This design was run with modified .lib files in place of the original ASAP7 PDK's. Gate delays, capacitances and power were changed (see the excerpt below), so these are not the results of the original ASAP7. The PDK's .lef, .gds and wire RC files are unchanged.

==> config.mk <==
export PLATFORM = asap7
export DESIGN_NAME = ber_frame_reporter
export DESIGN_NICKNAME = d
export VERILOG_FILES = /design/src/rtl/ber_frame_reporter.sv
export SDC_FILE = /design/constraint.sdc
export NUM_CORES = 1
export LEC_CHECK = 0
export ABC_AREA = 1
export BUFFER_PORTS_ARGS = -buffer_cell BUFx2_ASAP7_75t_R
export CAP_MARGIN = 20
export CORE_MARGIN = 1
export CORE_UTILIZATION = 50
export CORNER = TC
export DETAILED_ROUTE_END_ITERATION = 10
export PLACE_DENSITY = 0.77
export SYNTH_ARGS = -nofsm -noshare
export SYNTH_HDL_FRONTEND = slang
export SYNTH_SLANG_ARGS = --single-unit
export TC_NLDM_LIB_FILES = /design/modified/asap7sc7p5t_AO_RVT_TT_nldm_211120.lib /design/modified/asap7sc7p5t_INVBUF_RVT_TT_nldm_220122.lib /design/modified/asap7sc7p5t_OA_RVT_TT_nldm_211120.lib /design/modified/asap7sc7p5t_SIMPLE_RVT_TT_nldm_211120.lib /design/modified/asap7sc7p5t_SEQ_RVT_TT_nldm_220123.lib
==> constraint.sdc <==
# times in ps, capacitances in fF
create_clock -name clock -period 544 [get_ports clock]
set_input_delay 81.6 -clock clock [delete_from_list [all_inputs] [get_ports clock]]
set_output_delay 81.6 -clock clock [all_outputs]
set_load 5 [all_outputs]
==> src/rtl/ber_frame_reporter.sv <==
// ber_frame_reporter: counts checked bits and errored bits over a measurement
// window, latches the totals and sends them as an 8N1 UART result frame:
//   A5, bit_total[31:24..7:0], err_total[23:16..7:0]
// Optional feature macro: BER_CHECKSUM_EN appends a ninth byte holding the XOR
// of the eight preceding frame bytes.
module ber_frame_reporter #(
    parameter int unsigned CLKS_PER_BIT = 104,
    parameter int unsigned WINDOW_BITS  = 32'd1048576
) (
    input  logic        clock,
    input  logic        reset,
    input  logic        start,
    input  logic        abort,
    input  logic        beat_valid,
    input  logic [3:0]  error_bits,
    input  logic [3:0]  bits_checked,
    output logic        uart_tx,
    output logic        busy,
    output logic        done,
    output logic [23:0] err_total,
    output logic [31:0] bit_total,
    output logic        err_sat
);

`ifdef BER_CHECKSUM_EN
    localparam int unsigned NUM_BYTES = 9;
`else
    localparam int unsigned NUM_BYTES = 8;
`endif
    localparam int unsigned BAUD_W = $clog2(CLKS_PER_BIT + 1);

    typedef enum logic [1:0] {IDLE, MEASURE, LATCH, SEND} state_t;

    state_t            state, state_next;
    logic [31:0]       bit_acc;
    logic [23:0]       err_acc;
    logic              sat_flag;
    logic [BAUD_W-1:0] baud_cnt;
    logic [3:0]        bit_idx;
    logic [3:0]        byte_idx;
    logic [32:0]       bit_sum;
    logic [24:0]       err_sum;
    logic              beat_take;
    logic              bit_end;
    logic              frame_end;
    logic [7:0]        cur_byte;
`ifdef BER_CHECKSUM_EN
    logic [7:0]        checksum;
`endif

    // Next-state decode, accumulator sums and UART timing strobes
    always_comb begin
        state_next = state;
        busy       = (state != IDLE);
        beat_take  = (state == MEASURE) && beat_valid;
        bit_sum    = {1'b0, bit_acc} + 33'(bits_checked);
        err_sum    = {1'b0, err_acc} + 25'(error_bits);
        bit_end    = (baud_cnt == BAUD_W'(CLKS_PER_BIT - 1));
        frame_end  = bit_end && (bit_idx == 4'd9) && (byte_idx == 4'(NUM_BYTES - 1));
        case (state)
            IDLE:    if (start) state_next = MEASURE;
            MEASURE: begin
                if (abort)
                    state_next = IDLE;
                else if (beat_valid && (bit_sum >= 33'(WINDOW_BITS)))
                    state_next = LATCH;
            end
            LATCH:   state_next = SEND;
            SEND:    if (frame_end) state_next = IDLE;
            default: state_next = IDLE;
        endcase
    end

    // Frame byte selection from the latched totals
    always_comb begin
`ifdef BER_CHECKSUM_EN
        checksum = 8'hA5 ^ bit_total[31:24] ^ bit_total[23:16] ^ bit_total[15:8]
                 ^ bit_total[7:0] ^ err_total[23:16] ^ err_total[15:8] ^ err_total[7:0];
`endif
        case (byte_idx)
            4'd0:    cur_byte = 8'hA5;
            4'd1:    cur_byte = bit_total[31:24];
            4'd2:    cur_byte = bit_total[23:16];
            4'd3:    cur_byte = bit_total[15:8];
            4'd4:    cur_byte = bit_total[7:0];
            4'd5:    cur_byte = err_total[23:16];
            4'd6:    cur_byte = err_total[15:8];
            4'd7:    cur_byte = err_total[7:0];
`ifdef BER_CHECKSUM_EN
            4'd8:    cur_byte = checksum;
`endif
            default: cur_byte = '0;
        endcase
    end

    // FSM state register
    always_ff @(posedge clock or negedge reset) begin
        if (!reset) state <= IDLE;
        else        state <= state_next;
    end

    // Window accumulators: cleared on start, saturating error count
    always_ff @(posedge clock or negedge reset) begin
        if (!reset) begin
            bit_acc  <= '0;
            err_acc  <= '0;
            sat_flag <= 1'b0;
        end else if ((state == IDLE) && start) begin
            bit_acc  <= '0;
            err_acc  <= '0;
            sat_flag <= 1'b0;
        end else if (beat_take) begin
            bit_acc <= bit_sum[31:0];
            if (err_sum[24]) begin
                err_acc  <= '1;
                sat_flag <= 1'b1;
            end else begin
                err_acc <= err_sum[23:0];
            end
        end
    end

    // Result registers, updated only when a window completes
    always_ff @(posedge clock or negedge reset) begin
        if (!reset) begin
            bit_total <= '0;
            err_total <= '0;
            err_sat   <= 1'b0;
        end else if (state == LATCH) begin
            bit_total <= bit_acc;
            err_total <= err_acc;
            err_sat   <= sat_flag;
        end
    end

    // UART transmitter: start bit is driven as LATCH hands over to SEND, so
    // each later bit is chosen from the byte already latched in the totals
    always_ff @(posedge clock or negedge reset) begin
        if (!reset) begin
            uart_tx  <= 1'b1;
            baud_cnt <= '0;
            bit_idx  <= '0;
            byte_idx <= '0;
            done     <= 1'b0;
        end else begin
            done <= 1'b0;
            case (state)
                LATCH: begin
                    uart_tx  <= 1'b0;
                    baud_cnt <= '0;
                    bit_idx  <= '0;
                    byte_idx <= '0;
                end
                SEND: begin
                    if (bit_end) begin
                        baud_cnt <= '0;
                        if (bit_idx == 4'd9) begin
                            if (frame_end) begin
                                uart_tx <= 1'b1;
                                done    <= 1'b1;
                            end else begin
                                byte_idx <= byte_idx + 4'd1;
                                bit_idx  <= '0;
                                uart_tx  <= 1'b0;
                            end
                        end else begin
                            bit_idx <= bit_idx + 4'd1;
                            uart_tx <= (bit_idx == 4'd8) ? 1'b1 : cur_byte[bit_idx[2:0]];
                        end
                    end else begin
                        baud_cnt <= baud_cnt + BAUD_W'(1);
                    end
                end
                default: begin
                    uart_tx  <= 1'b1;
                    baud_cnt <= '0;
                end
            endcase
        end
    end

endmodule

==> asap7_excerpts/config.mk <==
# Excerpt of asap7/config.mk
# A value set with ?= is a default, which the design's own settings replace.
export DONT_USE_CELLS          = *x1p*_ASAP7* *xp*_ASAP7*
export DONT_USE_CELLS          += SDF* ICG*
export IO_PLACER_H             ?= M4
export IO_PLACER_V             ?= M5
export PLACE_DENSITY ?= 0.60
export MIN_ROUTING_LAYER       ?= M2
export MIN_CLK_ROUTING_LAYER   ?= M4
export MAX_ROUTING_LAYER       ?= M7
==> asap7_excerpts/tech.lef <==
# Excerpt of asap7/lef/asap7_tech_1x_201209.lef
LAYER M1
  TYPE ROUTING ;
  DIRECTION VERTICAL ;
  PITCH 0.036 ;
  WIDTH 0.018 ;
END M1
LAYER M2
  TYPE ROUTING ;
  DIRECTION HORIZONTAL ;
  WIDTH 0.018 ;
  PITCH 0.045 0.036 ;
END M2
LAYER M3
  TYPE ROUTING ;
  DIRECTION VERTICAL ;
  PITCH 0.036 ;
  WIDTH 0.018 ;
END M3
LAYER M4
  TYPE ROUTING ;
  DIRECTION HORIZONTAL ;
  PITCH 0.048 ;
  WIDTH 0.024 ;
END M4
LAYER M5
  TYPE ROUTING ;
  DIRECTION VERTICAL ;
  PITCH 0.048 ;
  WIDTH 0.024 ;
END M5
LAYER M6
  TYPE ROUTING ;
  DIRECTION HORIZONTAL ;
  PITCH 0.064 ;
  WIDTH 0.032 ;
END M6
LAYER M7
  TYPE ROUTING ;
  DIRECTION VERTICAL ;
  PITCH 0.064 ;
  WIDTH 0.032 ;
  TYPE ROUTING ;
  DIRECTION VERTICAL ;
END M7
# Excerpt of asap7/lef/asap7sc7p5t_28_R_1x_220121a.lef
SITE asap7sc7p5t
  CLASS CORE ;
  SIZE 0.054 BY 0.270 ;
END asap7sc7p5t
==> asap7_excerpts/setRC.tcl <==
# Excerpt of asap7/setRC.tcl
# kohm/um and fF/um, for estimates until the routed wires are extracted.
set_layer_rc -layer M2 -resistance 4.62311E-02 -capacitance 1.84542E-01
set_layer_rc -layer M3 -resistance 3.63251E-02 -capacitance 1.53955E-01
set_layer_rc -layer M4 -resistance 2.03083E-02 -capacitance 1.89434E-01
set_layer_rc -layer M5 -resistance 1.93005E-02 -capacitance 1.71593E-01
set_layer_rc -layer M6 -resistance 1.18619E-02 -capacitance 1.76146E-01
set_layer_rc -layer M7 -resistance 1.25311E-02 -capacitance 1.47030E-01
set_wire_rc -signal -resistance 3.23151E-02 -capacitance 1.73323E-01
set_wire_rc -clock -resistance 5.13971E-02 -capacitance 1.44549E-01
==> asap7_excerpts/modified/cells.lib <==
/* modified .lib: these are not the original PDK's values */
/* Excerpt of the modified library that the flow read. Cells: for some kinds of gate, the type with
   the most total area after synthesis (run 1). Some cells of the worst setup path after synthesis
   (run 1) are included. Delay tables are given for some arcs of that path, cut to the rows and
   columns near its slews and loads. Of an arc's conditions, only those that set its delay on the
   path are kept. The other tables are samples, cut to their first index points. Units and nominal
   conditions, the same in each file, are given once. Other cells, attributes and tables are
   omitted. */
/* /design/modified/asap7sc7p5t_AO_RVT_TT_nldm_211120.lib (modified) */
library (asap7sc7p5t_AO_RVT_TT_nldm_211120) {
  delay_model : table_lookup;
  capacitive_load_unit (1,ff);
  leakage_power_unit : "1pW";
  time_unit : "1ps";
  voltage_unit : "1V";
  nom_voltage : 0.7;
  lu_table_template (delay_template_7x7_x1) {
    variable_1 : input_net_transition;
    variable_2 : total_output_net_capacitance;
  }
  cell (AO21x1_ASAP7_75t_R) {
    area : 0.08748;
    leakage_power () {
      value : 208.693;
    }
    pin (Y) {
      direction : output;
      function : "(A1 * A2) + (B)";
      max_capacitance : 46.08;
    }
    pin (A1) {
      direction : input;
      capacitance : 0.505983;
    }
    pin (A2) {
      direction : input;
      capacitance : 0.518718;
    }
    pin (B) {
      direction : input;
      capacitance : 0.519371;
    }
  }
  cell (AO22x1_ASAP7_75t_R) {
    area : 0.13122;
    pin (Y) {
      direction : output;
      function : "(A1 * A2) + (B1 * B2)";
      max_capacitance : 46.08;
      timing () {
        related_pin : "A1";
        timing_sense : positive_unate;
        timing_type : combinational;
        when : "(A2 * !B1 * B2)";
        cell_fall (delay_template_7x7_x1) {
          index_1 ("20, 40");
          index_2 ("0.72, 1.44, 2.88");
          values ( \
            "38.3721, 42.7023, 50.0171", \
            "44.8169, 49.1432, 56.5429" \
          );
        }
      }
    }
    pin (A1) {
      direction : input;
      capacitance : 0.33969;
    }
    pin (A2) {
      direction : input;
      capacitance : 0.371804;
    }
    pin (B1) {
      direction : input;
      capacitance : 0.361208;
    }
    pin (B2) {
      direction : input;
      capacitance : 0.385332;
    }
  }
}
/* /design/modified/asap7sc7p5t_INVBUF_RVT_TT_nldm_220122.lib (modified) */
library (asap7sc7p5t_INVBUF_RVT_TT_nldm_211120) {
  lu_table_template (delay_template_7x7_x1) {
    variable_1 : input_net_transition;
    variable_2 : total_output_net_capacitance;
  }
  power_lut_template (power_template_7x7_x1) {
    variable_1 : input_transition_time;
    variable_2 : total_output_net_capacitance;
  }
  cell (BUFx2_ASAP7_75t_R) {
    area : 0.0729;
    leakage_power () {
      value : 248.295;
    }
    pin (Y) {
      direction : output;
      function : "A";
      max_capacitance : 92.16;
      timing () {
        related_pin : "A";
        timing_sense : positive_unate;
        timing_type : combinational;
        cell_rise (delay_template_7x7_x1) {
          index_1 ("5, 10, 20");
          index_2 ("1.44, 2.88");
          values ( \
            "16.9677, 20.2898", \
            "18.7488, 22.0011", \
            "21.9856, 25.2599" \
          );
        }
      }
    }
    pin (A) {
      direction : input;
      capacitance : 0.373995;
    }
  }
  cell (INVx1_ASAP7_75t_R) {
    area : 0.04374;
    leakage_power () {
      value : 75.715;
    }
    pin (Y) {
      direction : output;
      function : "!A";
      max_capacitance : 46.08;
      internal_power () {
        related_pin : "A";
        rise_power (power_template_7x7_x1) {
          index_1 ("5, 10, 20");
          index_2 ("0.72, 1.44");
          values ( \
            "0.15197, 0.155946", \
            "0.145296, 0.149047", \
            "0.142956, 0.145327" \
          );
        }
      }
    }
    pin (A) {
      direction : input;
      capacitance : 0.471145;
    }
  }
  cell (INVx4_ASAP7_75t_R) {
    area : 0.08748;
    pin (Y) {
      direction : output;
      function : "!A";
      max_capacitance : 184.32;
      timing () {
        related_pin : "A";
        timing_sense : negative_unate;
        timing_type : combinational;
        cell_fall (delay_template_7x7_x1) {
          index_1 ("40, 80");
          index_2 ("2.88, 5.76");
          values ( \
            "19.0314, 26.1075", \
            "24.7751, 34.5693" \
          );
        }
      }
    }
    pin (A) {
      direction : input;
      capacitance : 1.7757;
    }
  }
}
/* /design/modified/asap7sc7p5t_OA_RVT_TT_nldm_211120.lib (modified) */
library (asap7sc7p5t_OA_RVT_TT_nldm_211120) {
  lu_table_template (delay_template_7x7_x1) {
    variable_1 : input_net_transition;
    variable_2 : total_output_net_capacitance;
  }
  cell (OAI21x1_ASAP7_75t_R) {
    area : 0.11664;
    leakage_power () {
      value : 296.98;
    }
    pin (Y) {
      direction : output;
      function : "(!A1 * !A2) + (!B)";
      max_capacitance : 46.08;
      timing () {
        related_pin : "A2";
        timing_sense : negative_unate;
        timing_type : combinational;
        cell_fall (delay_template_7x7_x1) {
          index_1 ("5, 10, 20");
          index_2 ("1.44, 2.88, 5.76");
          values ( \
            "9.52603, 13.4486, 21.2314", \
            "10.695, 14.6386, 22.4311", \
            "12.8232, 16.9598, 24.7516" \
          );
        }
      }
    }
    pin (A1) {
      direction : input;
      capacitance : 1.05678;
    }
    pin (A2) {
      direction : input;
      capacitance : 0.904872;
    }
    pin (B) {
      direction : input;
      capacitance : 1.18816;
    }
  }
}
/* /design/modified/asap7sc7p5t_SIMPLE_RVT_TT_nldm_211120.lib (modified) */
library (asap7sc7p5t_SIMPLE_RVT_TT_nldm_211120) {
  lu_table_template (delay_template_7x7_x1) {
    variable_1 : input_net_transition;
    variable_2 : total_output_net_capacitance;
  }
  power_lut_template (power_template_7x7_x1) {
    variable_1 : input_transition_time;
    variable_2 : total_output_net_capacitance;
  }
  cell (AND3x1_ASAP7_75t_R) {
    area : 0.08748;
    leakage_power () {
      value : 109.828;
    }
    pin (Y) {
      direction : output;
      function : "(A * B * C)";
      max_capacitance : 46.08;
      timing () {
        related_pin : "A";
        timing_sense : positive_unate;
        timing_type : combinational;
        cell_rise (delay_template_7x7_x1) {
          index_1 ("10, 20, 40");
          index_2 ("0.72, 1.44, 2.88");
          values ( \
            "26.4469, 30.8127, 38.1022", \
            "29.7142, 33.9546, 41.3159", \
            "35.2693, 39.637, 47.0916" \
          );
        }
      }
    }
    pin (A) {
      direction : input;
      capacitance : 0.495394;
    }
    pin (B) {
      direction : input;
      capacitance : 0.464533;
    }
    pin (C) {
      direction : input;
      capacitance : 0.463924;
    }
  }
  cell (FAx1_ASAP7_75t_R) {
    area : 0.20412;
    leakage_power () {
      value : 424.378;
    }
    pin (CON) {
      direction : output;
      function : "(!A * !B) + (!A * !CI) + (!B * !CI)";
      max_capacitance : 46.08;
      timing () {
        related_pin : "CI";
        timing_sense : negative_unate;
        timing_type : combinational;
        when : "(!A * B)";
        cell_rise (delay_template_7x7_x1) {
          index_1 ("10, 20");
          index_2 ("0.72, 1.44, 2.88");
          values ( \
            "23.2839, 30.018, 43.2774", \
            "26.7847, 33.62, 46.8613" \
          );
        }
      }
    }
    pin (SN) {
      direction : output;
      function : "(A * B * !CI) + (A * !B * CI) + (!A * B * CI) + (!A * !B * !CI)";
      max_capacitance : 46.08;
    }
    pin (A) {
      direction : input;
      capacitance : 1.66253;
    }
    pin (B) {
      direction : input;
      capacitance : 1.81701;
    }
    pin (CI) {
      direction : input;
      capacitance : 1.35996;
    }
  }
  cell (NAND2x1_ASAP7_75t_R) {
    area : 0.08748;
    leakage_power () {
      value : 202.543;
    }
    pin (Y) {
      direction : output;
      function : "(!A) + (!B)";
      max_capacitance : 46.08;
    }
    pin (A) {
      direction : input;
      capacitance : 0.851557;
    }
    pin (B) {
      direction : input;
      capacitance : 0.851685;
    }
  }
  cell (NAND2x2_ASAP7_75t_R) {
    area : 0.1458;
    pin (Y) {
      direction : output;
      function : "(!A) + (!B)";
      max_capacitance : 92.16;
      timing () {
        related_pin : "B";
        timing_sense : negative_unate;
        timing_type : combinational;
        cell_fall (delay_template_7x7_x1) {
          index_1 ("20, 40");
          index_2 ("2.88, 5.76, 11.52");
          values ( \
            "13.0091, 17.5236, 25.559", \
            "16.725, 22.8712, 32.2691" \
          );
        }
      }
    }
    pin (A) {
      direction : input;
      capacitance : 1.65296;
    }
    pin (B) {
      direction : input;
      capacitance : 1.75399;
    }
  }
  cell (NOR2x1_ASAP7_75t_R) {
    area : 0.08748;
    leakage_power () {
      value : 139.507;
    }
    pin (Y) {
      direction : output;
      function : "(!A * !B)";
      max_capacitance : 46.08;
      internal_power () {
        related_pin : "B";
        rise_power (power_template_7x7_x1) {
          index_1 ("5, 10");
          index_2 ("0.72, 1.44");
          values ( \
            "0.248608, 0.253481", \
            "0.240727, 0.248224" \
          );
        }
      }
    }
    pin (A) {
      direction : input;
      capacitance : 0.690938;
    }
    pin (B) {
      direction : input;
      capacitance : 0.701854;
    }
  }
  cell (NOR3x1_ASAP7_75t_R) {
    area : 0.16038;
    pin (Y) {
      direction : output;
      function : "(!A * !B * !C)";
      max_capacitance : 46.08;
      timing () {
        related_pin : "B";
        timing_sense : negative_unate;
        timing_type : combinational;
        cell_fall (delay_template_7x7_x1) {
          index_1 ("20, 40, 80");
          index_2 ("0.72, 1.44, 2.88");
          values ( \
            "13.2744, 15.5286, 19.7163", \
            "17.6413, 20.5371, 25.7101", \
            "23.5962, 27.7244, 34.3426" \
          );
        }
      }
    }
    pin (A) {
      direction : input;
      capacitance : 0.90793;
    }
    pin (B) {
      direction : input;
      capacitance : 0.881965;
    }
    pin (C) {
      direction : input;
      capacitance : 0.852288;
    }
  }
  cell (OR3x1_ASAP7_75t_R) {
    area : 0.08748;
    leakage_power () {
      value : 123.483;
    }
    pin (Y) {
      direction : output;
      function : "(A) + (B) + (C)";
      max_capacitance : 46.08;
      timing () {
        related_pin : "A";
        timing_sense : positive_unate;
        timing_type : combinational;
        cell_rise (delay_template_7x7_x1) {
          index_1 ("5, 10, 20");
          index_2 ("0.72, 1.44, 2.88");
          values ( \
            "18.0944, 22.2564, 30.1658", \
            "20.3733, 24.5275, 32.4493", \
            "24.2833, 28.4475, 36.3781" \
          );
        }
      }
    }
    pin (A) {
      direction : input;
      capacitance : 0.490952;
    }
    pin (B) {
      direction : input;
      capacitance : 0.459041;
    }
    pin (C) {
      direction : input;
      capacitance : 0.459279;
    }
  }
  cell (TIEHIx1_ASAP7_75t_R) {
    area : 0.04374;
    leakage_power () {
      value : 1.83258;
    }
    pin (H) {
      direction : output;
      function : "1";
    }
  }
  cell (XOR2x1_ASAP7_75t_R) {
    area : 0.17496;
    leakage_power () {
      value : 459.501;
    }
    pin (Y) {
      direction : output;
      function : "(A * !B) + (!A * B)";
      max_capacitance : 46.08;
      timing () {
        related_pin : "A";
        timing_sense : positive_unate;
        timing_type : combinational;
        when : "!B";
        cell_rise (delay_template_7x7_x1) {
          index_1 ("5, 10, 20");
          index_2 ("0.72, 1.44");
          values ( \
            "21.4869, 25.4279", \
            "23.6242, 27.488", \
            "27.6426, 31.4677" \
          );
        }
      }
    }
    pin (A) {
      direction : input;
      capacitance : 1.07849;
    }
    pin (B) {
      direction : input;
      capacitance : 1.08103;
    }
  }
}
/* /design/modified/asap7sc7p5t_SEQ_RVT_TT_nldm_220123.lib (modified) */
library (asap7sc7p5t_SEQ_RVT_TT_nldm_220123) {
  lu_table_template (delay_template_7x7) {
    variable_1 : input_net_transition;
    variable_2 : total_output_net_capacitance;
  }
  power_lut_template (passive_power_template_7x1) {
    variable_1 : input_transition_time;
  }
  cell (DFFASRHQNx1_ASAP7_75t_R) {
    area : 0.37908;
    leakage_power () {
      value : 444.375;
    }
    pin (QN) {
      direction : output;
      function : "IQN";
      max_capacitance : 46.08;
      timing () {
        related_pin : "CLK";
        timing_sense : non_unate;
        timing_type : rising_edge;
        cell_fall (delay_template_7x7) {
          index_1 ("5, 10, 20");
          index_2 ("0.72, 1.44, 2.88");
          values ( \
            "73.2428, 81.3862, 94.1025", \
            "75.6389, 83.8011, 96.5236", \
            "80.3393, 88.5037, 101.229" \
          );
        }
      }
    }
    pin (CLK) {
      direction : input;
      capacitance : 0.462899;
      internal_power () {
        when : "(!D * !RESETN * !SETN * !QN)";
        rise_power (passive_power_template_7x1) {
          index_1 ("5, 10");
          values ( \
            "0.37916, 0.375033" \
          );
        }
      }
    }
    pin (D) {
      direction : input;
      capacitance : 0.561679;
    }
    pin (RESETN) {
      direction : input;
      capacitance : 0.73979;
    }
    pin (SETN) {
      direction : input;
      capacitance : 1.07945;
    }
    ff (IQN,IQNN) {
      clear : "!SETN";
      clocked_on : "CLK";
      next_state : "!D";
      preset : "!RESETN";
    }
  }
}
(results with the modified .lib)
The excerpt's cells in the synthesized netlist (run 1) --
Instances and area:
- DFFASRHQNx1 | count 133, area 50.418 sq um
- NOR2x1 | count 193, area 16.884 sq um
- INVx1 | count 171, area 7.480 sq um
- AO21x1 | count 81, area 7.086 sq um
- NAND2x1 | count 60, area 5.249 sq um
- NOR3x1 | count 25, area 4.010 sq um
- AND3x1 | count 41, area 3.587 sq um
- OAI21x1 | count 29, area 3.383 sq um
- BUFx2 | count 36, area 2.624 sq um
- AO22x1 | count 10, area 1.312 sq um
- OR3x1 | count 10, area 0.875 sq um
- XOR2x1 | count 4, area 0.700 sq um
- FAx1 | count 3, area 0.612 sq um
- NAND2x2 | count 3, area 0.437 sq um
- INVx4 | count 2, area 0.175 sq um
- TIEHIx1 | count 1, area 0.044 sq um
- other types (21) | count 162, area 18.677 sq um
- total | count 964, area 123.551 sq um

Worst setup path after synthesis (run 1), arc by arc --
OpenSTA, ideal clock, no wires.
Launch: path kind flip-flop to flip-flop, clock arrival at the launching flip-flop 0.0 ps
Arcs:
- DFFASRHQNx1 | arc CLK -> QN, edges rise -> fall, slew at the input 0.0 ps, fanout 2, load 1.16 fF, arc delay 75.8 ps, arrival at the output 75.8 ps
- INVx1 | arc A -> Y, edges fall -> rise, slew at the input 35.3 ps, fanout 3, load 1.78 fF, arc delay 31.7 ps, arrival at the output 107.5 ps
- NAND2x1 | arc B -> Y, edges rise -> fall, slew at the input 37.0 ps, fanout 1, load 1.36 fF, arc delay 15.6 ps, arrival at the output 123.1 ps
- FAx1 | arc CI -> CON, edges fall -> rise, slew at the input 18.2 ps, fanout 1, load 1.78 fF, arc delay 36.0 ps, arrival at the output 159.1 ps
- INVx4 | arc A -> Y, edges rise -> fall, slew at the input 64.6 ps, fanout 3, load 2.23 fF, arc delay 20.6 ps, arrival at the output 179.7 ps
- AO22x1 | arc A1 -> Y, edges fall -> fall, slew at the input 24.2 ps, fanout 1, load 0.70 fF, arc delay 39.6 ps, arrival at the output 219.3 ps
- NOR2x1 | arc B -> Y, edges fall -> rise, slew at the input 15.7 ps, fanout 2, load 1.40 fF, arc delay 12.3 ps, arrival at the output 231.6 ps
- OAI21x1 | arc A2 -> Y, edges rise -> fall, slew at the input 15.7 ps, fanout 5, load 4.10 fF, arc delay 19.3 ps, arrival at the output 250.9 ps
- NOR2x2 | arc B -> Y, edges fall -> rise, slew at the input 34.6 ps, fanout 5, load 5.01 fF, arc delay 21.0 ps, arrival at the output 271.9 ps
- NAND2x2 | arc B -> Y, edges rise -> fall, slew at the input 27.1 ps, fanout 3, load 3.11 fF, arc delay 14.7 ps, arrival at the output 286.6 ps
- NOR2x2 | arc B -> Y, edges fall -> rise, slew at the input 17.2 ps, fanout 9, load 5.54 fF, arc delay 17.6 ps, arrival at the output 304.3 ps
- AND3x1 | arc A -> Y, edges rise -> rise, slew at the input 29.4 ps, fanout 3, load 2.54 fF, arc delay 42.3 ps, arrival at the output 346.5 ps
- NOR3x1 | arc B -> Y, edges rise -> fall, slew at the input 32.3 ps, fanout 1, load 1.02 fF, arc delay 17.0 ps, arrival at the output 363.6 ps
- OAI22x1 | arc A1 -> Y, edges fall -> rise, slew at the input 16.4 ps, fanout 1, load 0.56 fF, arc delay 11.7 ps, arrival at the output 375.3 ps
At the end point: arrival time 375.3 ps, data required time 505.2 ps, slack 129.9 ps

(results with the modified .lib)
==> flow_summary.json, run 1 <==
{
  "status": "completed",
  "totalWireLength_um": 2621,
  "hold_viol": 0,
  "globalplace.congestion": 0.5782,
  "port_buffers": 72,
  "finalCritPeriodShare": 0.8395,
  "yosys_most_used_dff": "DFFASRHQNx1",
  "grt_pass1_wl_um": 4102,
  "fillCellCount": 1320,
  "ir_worst_vdd_mv": 5.637,
  "critical_path.max_fanout": 6,
  "h-tree-depth": 4,
  "cts_tree": "built",
  "grt_util_m4": 0.02916,
  "path_delay_family": "simple AND/OR/NAND/NOR gates",
  "cp-start-kind": "register",
  "final_nets": 1163,
  "drt-m2-wl_um": 982,
  "grt_overflow_total": 0,
  "place_area_sq_um": 135.2,
  "dpl_worst_slack_ps": 101.4,
  "ys_seq_elements": 133,
  "grt_max_degree": 95,
  "coreArea_sq_um": 241.0,
  "grt_setup_unrepaired": "no",
  "worst_slack_ps": 87.29,
  "arrival_ps": 506,
  "hold_path.class": "in2async",
  "synth_cell_types": 37,
  "worstPathRequired_ps": 593,
  "async_reset_ff_frac": 1.000,
  "dr_wl_m3_um": 1256,
  "worst_pin_slew_ps": 296.2,
  "drive_gt1_frac": 0.1750,
  "dpl.hpwl_um": 1974,
  "max_freq_mhz": 2190,
  "track_usage": 0.1014,
  "ant_nets": 0,
  "crit_type": "reg2reg",
  "num_rows": 57,
  "power.leakage_nw": 166.6,
  "final_core_util": 0.5820,
  "clockRootBuffer": "BUFx4",
  "max_slew_margin": 0.07423,
  "hold_buffers": 0,
  "dieArea_sq_um": 314.0,
  "yosysWarnings": 1,
  "numClockSinks": 133,
  "use_m3": 0.1948,
  "postCtsSetupBuffers": 0,
  "ff_latch_area_sq_um": 50.42,
  "setup_tns_ps": 0,
  "fin_crit_ps": 456.7,
  "total_power_mw": 1.323,
  "setup.worst_path.end_class": "register",
  "path_cells": "INVx2 -> FAx1 -> INVx1 -> OAI21x1 -> NOR2x1 -> OAI21x1 -> INVx2 -> NAND2x1 -> NOR2x1 -> NOR2x1 -> NOR2x1 -> NOR3x1 -> NAND2x1 -> NOR2x1 -> NOR2x1 -> NOR2x1 -> NOR3x1 -> NOR2x2",
  "die_h_um": 17.72,
  "dr.first_iter.drc_count": 213,
  "clock_skew_ps": 5.439,
  "setup_viol_count_final": 0,
  "drv_cap": 0,
  "first_pass_iters": 4,
  "synth_top_area_share": 0.4081,
  "routed_via_density": 6.861,
  "path_buf_inv": 3,
  "top_usage_layer": "M2",
  "io_pins": 73,
  "netlist_instances": 964,
  "synth.area.top_cells": "DFFASRHQNx1 41%, NOR2x1 14%, INVx1 6.1%, AO21x1 5.7%, NAND2x1 4.2%",
  "fin_area_sq_um": 140.3,
  "diodes": 0,
  "clk_latency_ps": 76,
  "slowest_stage": "DFFASRHQNx1",
  "syn_area_per_cell_sq_um": 0.1282,
  "drc": 0,
  "cts-buffers-inserted": 17,
  "detailroute.via_count": 8741,
  "area_growth_pct": 13.52,
  "cpMostUsedCell": "NOR2x1",
  "die_x_um": 17.72,
  "cts_buffer_depth": 2,
  "path_clk_slew_ps": 15,
  "synth_area_sq_um": 123.6,
  "grt_pass1_vias": 7832,
  "slowest_delay_ps": 98,
  "start_util": 0.5126,
  "multi_input_area_sq_um": 60.70,
  "ys_seq_area_frac": 0.4081,
  "cts_resized": 0,
  "wl_per_cell_um": 2.057,
  "wl_m4_um": 342,
  "power.density_nw_per_um2": 9433,
  "report.final.slew_viol_count": 0,
  "synth_top_cell_by_area": "DFFASRHQNx1",
  "m2_usage": 0.2569
}
==> cell usage after synthesis, types with 3 or more instances <==
library cell,count
AND2x2,19
AND3x1,41
AND4x1,5
AO21x1,81
AO221x1,10
AO22x1,10
AO32x1,4
AOI21x1,9
AOI22x1,14
BUFx2,36
BUFx3,7
BUFx6f,3
DFFASRHQNx1,133
FAx1,3
INVx1,171
INVx2,15
NAND2x1,60
NAND2x2,3
NAND3x1,4
NOR2x1,193
NOR2x2,10
NOR3x1,25
OA211x2,6
OA21x2,29
OAI21x1,29
OAI22x1,11
OR3x1,10
OR4x1,4
XOR2x1,4
XOR2x2,4
==> routing by layer <==
layer / vias to the layer above / part of all wire
M4: 50 / 0.13
M7: - / 0
M1: 3268 / -
M6: 0 / 0
M2: 4797 / 0.37
M3: 626 / 0.48
M5: 0 / 0.015
==> metrics by stage <==
stage	hold WS, ps	instances
after global routing	22.41	1274
after global placement	79.65	1242
final	21.55	1274
after floorplan	44.27	1096
after CTS	24.72	1274
after detailed placement	79.67	1242
==> worst paths after layout <==
kind / startpoint / to / slack [ps] / depth (start not counted)
worst min register to register: err_acc[14] / err_acc[14] / 79 / 1
worst min-delay path: reset / bit_total[17] / 22 / 1
min in group clock: start / state[0] / 27 / 3
max in group asynchronous: reset / err_total[11] / 334 / 2
worst max-delay path: bit_acc[1] / state[0] / 87 / 18
worst max register to register: bit_acc[1] / state[0] / 87 / 18
==> sequential cells by signal (all words and copies together) (netlist names) <==
register	cells
baud_cnt	7
byte_idx	4
state	2
sat_flag	1
done	1
bit_idx	4
err_acc	24
bit_total	32
bit_acc	32
err_sat	1
err_total	24
uart_tx	1
==> power by group <==
part           switching (mW)  total [mW]  internal (mW)  leakage [nW]
clock                   0.118       0.303          0.185          11.4
combinational           0.313       0.554          0.241           125
sequential             0.0582       0.465          0.407          29.9
==> worst reg2reg max path, delay by kind of cell, from the launching register on <==
family,cells,stage delay (ps)
compound gates,2,47
fa+ha+maj,1,54
buf+inv,3,87
flops,1,98
simple gates,12,143
==> layout make-up <==
class,count,share of cell area
Multi-Input combinational cell,594,0.4327
Sequential cell,133,0.3595
Inverter,189,0.06143
Timing Repair Buffer,79,0.04491
Tie cell,133,0.04148
Clock buffer,17,0.02401
Tap cell,114,0.02370
Clock inverter,15,0.01227
==> cell usage in the layout, fill, tap and decap left out, drive strengths merged <==
cell and n:
AOI221 2, OAI21 29, OA211 6, AND3 41, DFFASRHQN 133, OA21 29
INV 202, BUF 96, AO21 81, AND2 19, AOI22 14, TIEHI 133
AO32 4, XOR2 8, OAI22 11, AO22 10, NAND2 63, AO221 10
AND5 2, AND4 5, AOI21 9, XNOR2 2, FA 3, NOR3 25
CKINVDC 2, NOR2 203, OR4 4, NAND3 4, OR3 10
==> kinds of logic after synthesis <==
family	count (synthesis)	share of synthesized area
AO/OA/AOI/OAI	205	0.1819
XOR/XNOR	10	0.01345
adder cells (fa/ha/maj)	3	0.004956
buffers and inverters	236	0.1003
flip-flops	133	0.4081
other	1	0.0003540
AND/OR/NAND/NOR	376	0.2910
Power figures use the tool's default switching activity.
==> run 2: changes to the inputs <==
PLACE_DENSITY = 0.8   (was 0.77)
clock period = 370 ps   (was 544 ps; I/O delays follow)
(results with the modified .lib)
==> flow_summary.json, run 2 (same netlist as run 1, synthesis figures left out) <==
{
  "dpl.hpwl_um": 2088,
  "drive_gt1_frac": 0.2245,
  "hold_viol": 0,
  "final_cell_mix": "191 x NOR2x1, 166 x INVx1, 133 x DFFASRHQNx1, 133 x TIEHIx1, 81 x AO21x1",
  "slowest_stage": "DFFASRHQNx1",
  "cts_tree": "built",
  "reg.largest.list": "bit_acc x32, bit_total x32",
  "port_buffers": 72,
  "grt_pass1_wl_um": 4264,
  "drc": 0,
  "max_freq_mhz": 2325,
  "clk_latency_ps": 77,
  "h-tree-depth": 4,
  "report.final.slew_viol_count": 0,
  "cp.depth": 13,
  "clock_skew_ps": 7.335,
  "cts_buffer_depth": 2,
  "fin_crit_ps": 430.2,
  "first_pass_iters": 4,
  "start_util": 0.5126,
  "fin_area_sq_um": 149.5,
  "dr.first_iter.drc_count": 304,
  "coreArea_sq_um": 241.0,
  "reg2reg_slack_ps": -60,
  "mostFrequentLayoutCell": "NOR2x1",
  "setup_viol_count_final": 30,
  "wl_per_cell_um": 2.080,
  "cts-buffers-inserted": 17,
  "grt_pass1_vias": 8174,
  "track_usage": 0.1058,
  "dpl_worst_slack_ps": -57.04,
  "grt_overflow_total": 0,
  "violations": "negative setup slack",
  "path_cells": "INVx2 -> NAND2x1 -> FAx1 -> INVx4 -> AO22x2 -> NOR2x1 -> OAI21x1 -> NOR2x2 -> NAND2x2 -> NOR2x2 -> AND3x4 -> XOR2x1 -> OAI21x1",
  "power.density_nw_per_um2": 13730,
  "worstPathRequired_ps": 418,
  "arrival_ps": 478,
  "total_power_mw": 2.052,
  "worst_slack_ps": -60.20,
  "holdWs_ps": 10.02,
  "finalCritPeriodShare": 1.163,
  "hold_path.class": "in2async",
  "power.leakage_nw": 203.7,
  "diodes": 0,
  "dieArea_sq_um": 314.0,
  "area_growth_pct": 20.99,
  "grt_max_degree": 68,
  "max_slew_margin": 0.5795,
  "critical_path.max_fanout": 5,
  "die_x_um": 17.72,
  "totalWireLength_um": 2767,
  "routed_via_density": 6.820,
  "status": "complete, but fails checks",
  "grt_setup_unrepaired": "yes",
  "clockRootBuffer": "BUFx4",
  "drv_cap": 0,
  "path_buf_inv": 2,
  "place_area_sq_um": 141.8,
  "globalplace.congestion": 0.5930,
  "final_nets": 1220,
  "die_h_um": 17.72,
  "setup.worst_path.end_class": "register",
  "path_delay_family": "simple AND/OR/NAND/NOR gates",
  "path_clk_slew_ps": 15,
  "crit_type": "reg2reg",
  "worst_pin_slew_ps": 134.6,
  "cp-start-kind": "register",
  "ir_worst_vdd_mv": 8.286,
  "slowest_delay_ps": 87,
  "ant_nets": 0,
  "io_pins": 73,
  "fillCellCount": 1210,
  "numClockSinks": 133,
  "worst_r2r_path_depth": 13,
  "detailroute.via_count": 9071,
  "num_rows": 57
}
-- run 2: cell types whose count changed in the layout (fill, tap and decap cells not counted), moves of 4 or more --
cell,delta
BUFx6f,+53
NAND2x1,-4
NAND2x2,+4
INVx4,+5
INVx1,-4
-- run 2: final cells by class --
class | instances | area [sq um] | area share
multi-input combinational | 595 | 61.63 | 0.4123
sequential | 133 | 50.42 | 0.3373
timing repair buffer | 135 | 14.24 | 0.09529
inverter | 189 | 8.792 | 0.05881
tie | 133 | 5.817 | 0.03892
clock buffer | 17 | 3.368 | 0.02253
tap | 114 | 3.324 | 0.02224
clock inverter | 14 | 1.895 | 0.01268
-- run 2: final timing paths --
| path | startpoint | end |
|---|---|---|
| worst max-delay path | err_acc[0] | err_acc[19] |
| worst min register to register | err_acc[18] | err_acc[18] |
| worst min-delay path | reset | bit_total[13] |
| worst max register to register | err_acc[0] | err_acc[19] |
| max in group asynchronous | reset | bit_acc[15] |
| min in group clock | start | state[0] |
-- run 2: per-layer routing --
metal | track usage | vias up | routed length (um)
M1 | - | 3382 | -
M2 | 0.2614 | 4958 | 994
M3 | 0.2056 | 672 | 1336
M4 | 0.03236 | 59 | 390
M5 | 0.01984 | 0 | 46
M6 | 0 | 0 | 0
M7 | 0 | - | 0
-- run 2: repair_timing --
item | 4_1_cts | 5_1_grt
cloned | 2 | 0
setup buffers | 3 | 5
hold endpoints to repair | 29 | 0
hold buffers | 3 | 0
endpoints found under the setup margin | 30 | 39
pin swaps | 8 | 9
gates resized for setup | 9 | 15
-- run 2: per-stage QoR --
step / utilization / TNS [ps] / std cells
CTS: 0.6152 / -1132 / 1326
global placement: 0.5884 / -814.6 / 1287
finish: 0.6203 / -1059 / 1330
global route: 0.6203 / -1426 / 1330
floorplan: - / -500.2 / 1096
detailed placement: 0.5884 / -1041 / 1287
-- run 2: where the power goes --
part	switching, mW	internal (mW)
Clock	0.174	0.272
Combinational	0.492	0.444
Sequential	0.0716	0.598
-- run 2: worst register-to-register path, stage delays in order (launching register included) --
cell and delay, ps:
DFFASRHQNx1 87, INVx2 22, NAND2x1 20, FAx1 30
INVx4 22, AO22x2 33, NOR2x1 12, OAI21x1 26
NOR2x2 24, NAND2x2 18, NOR2x2 18, AND3x4 45
XOR2x1 33, OAI21x1 15
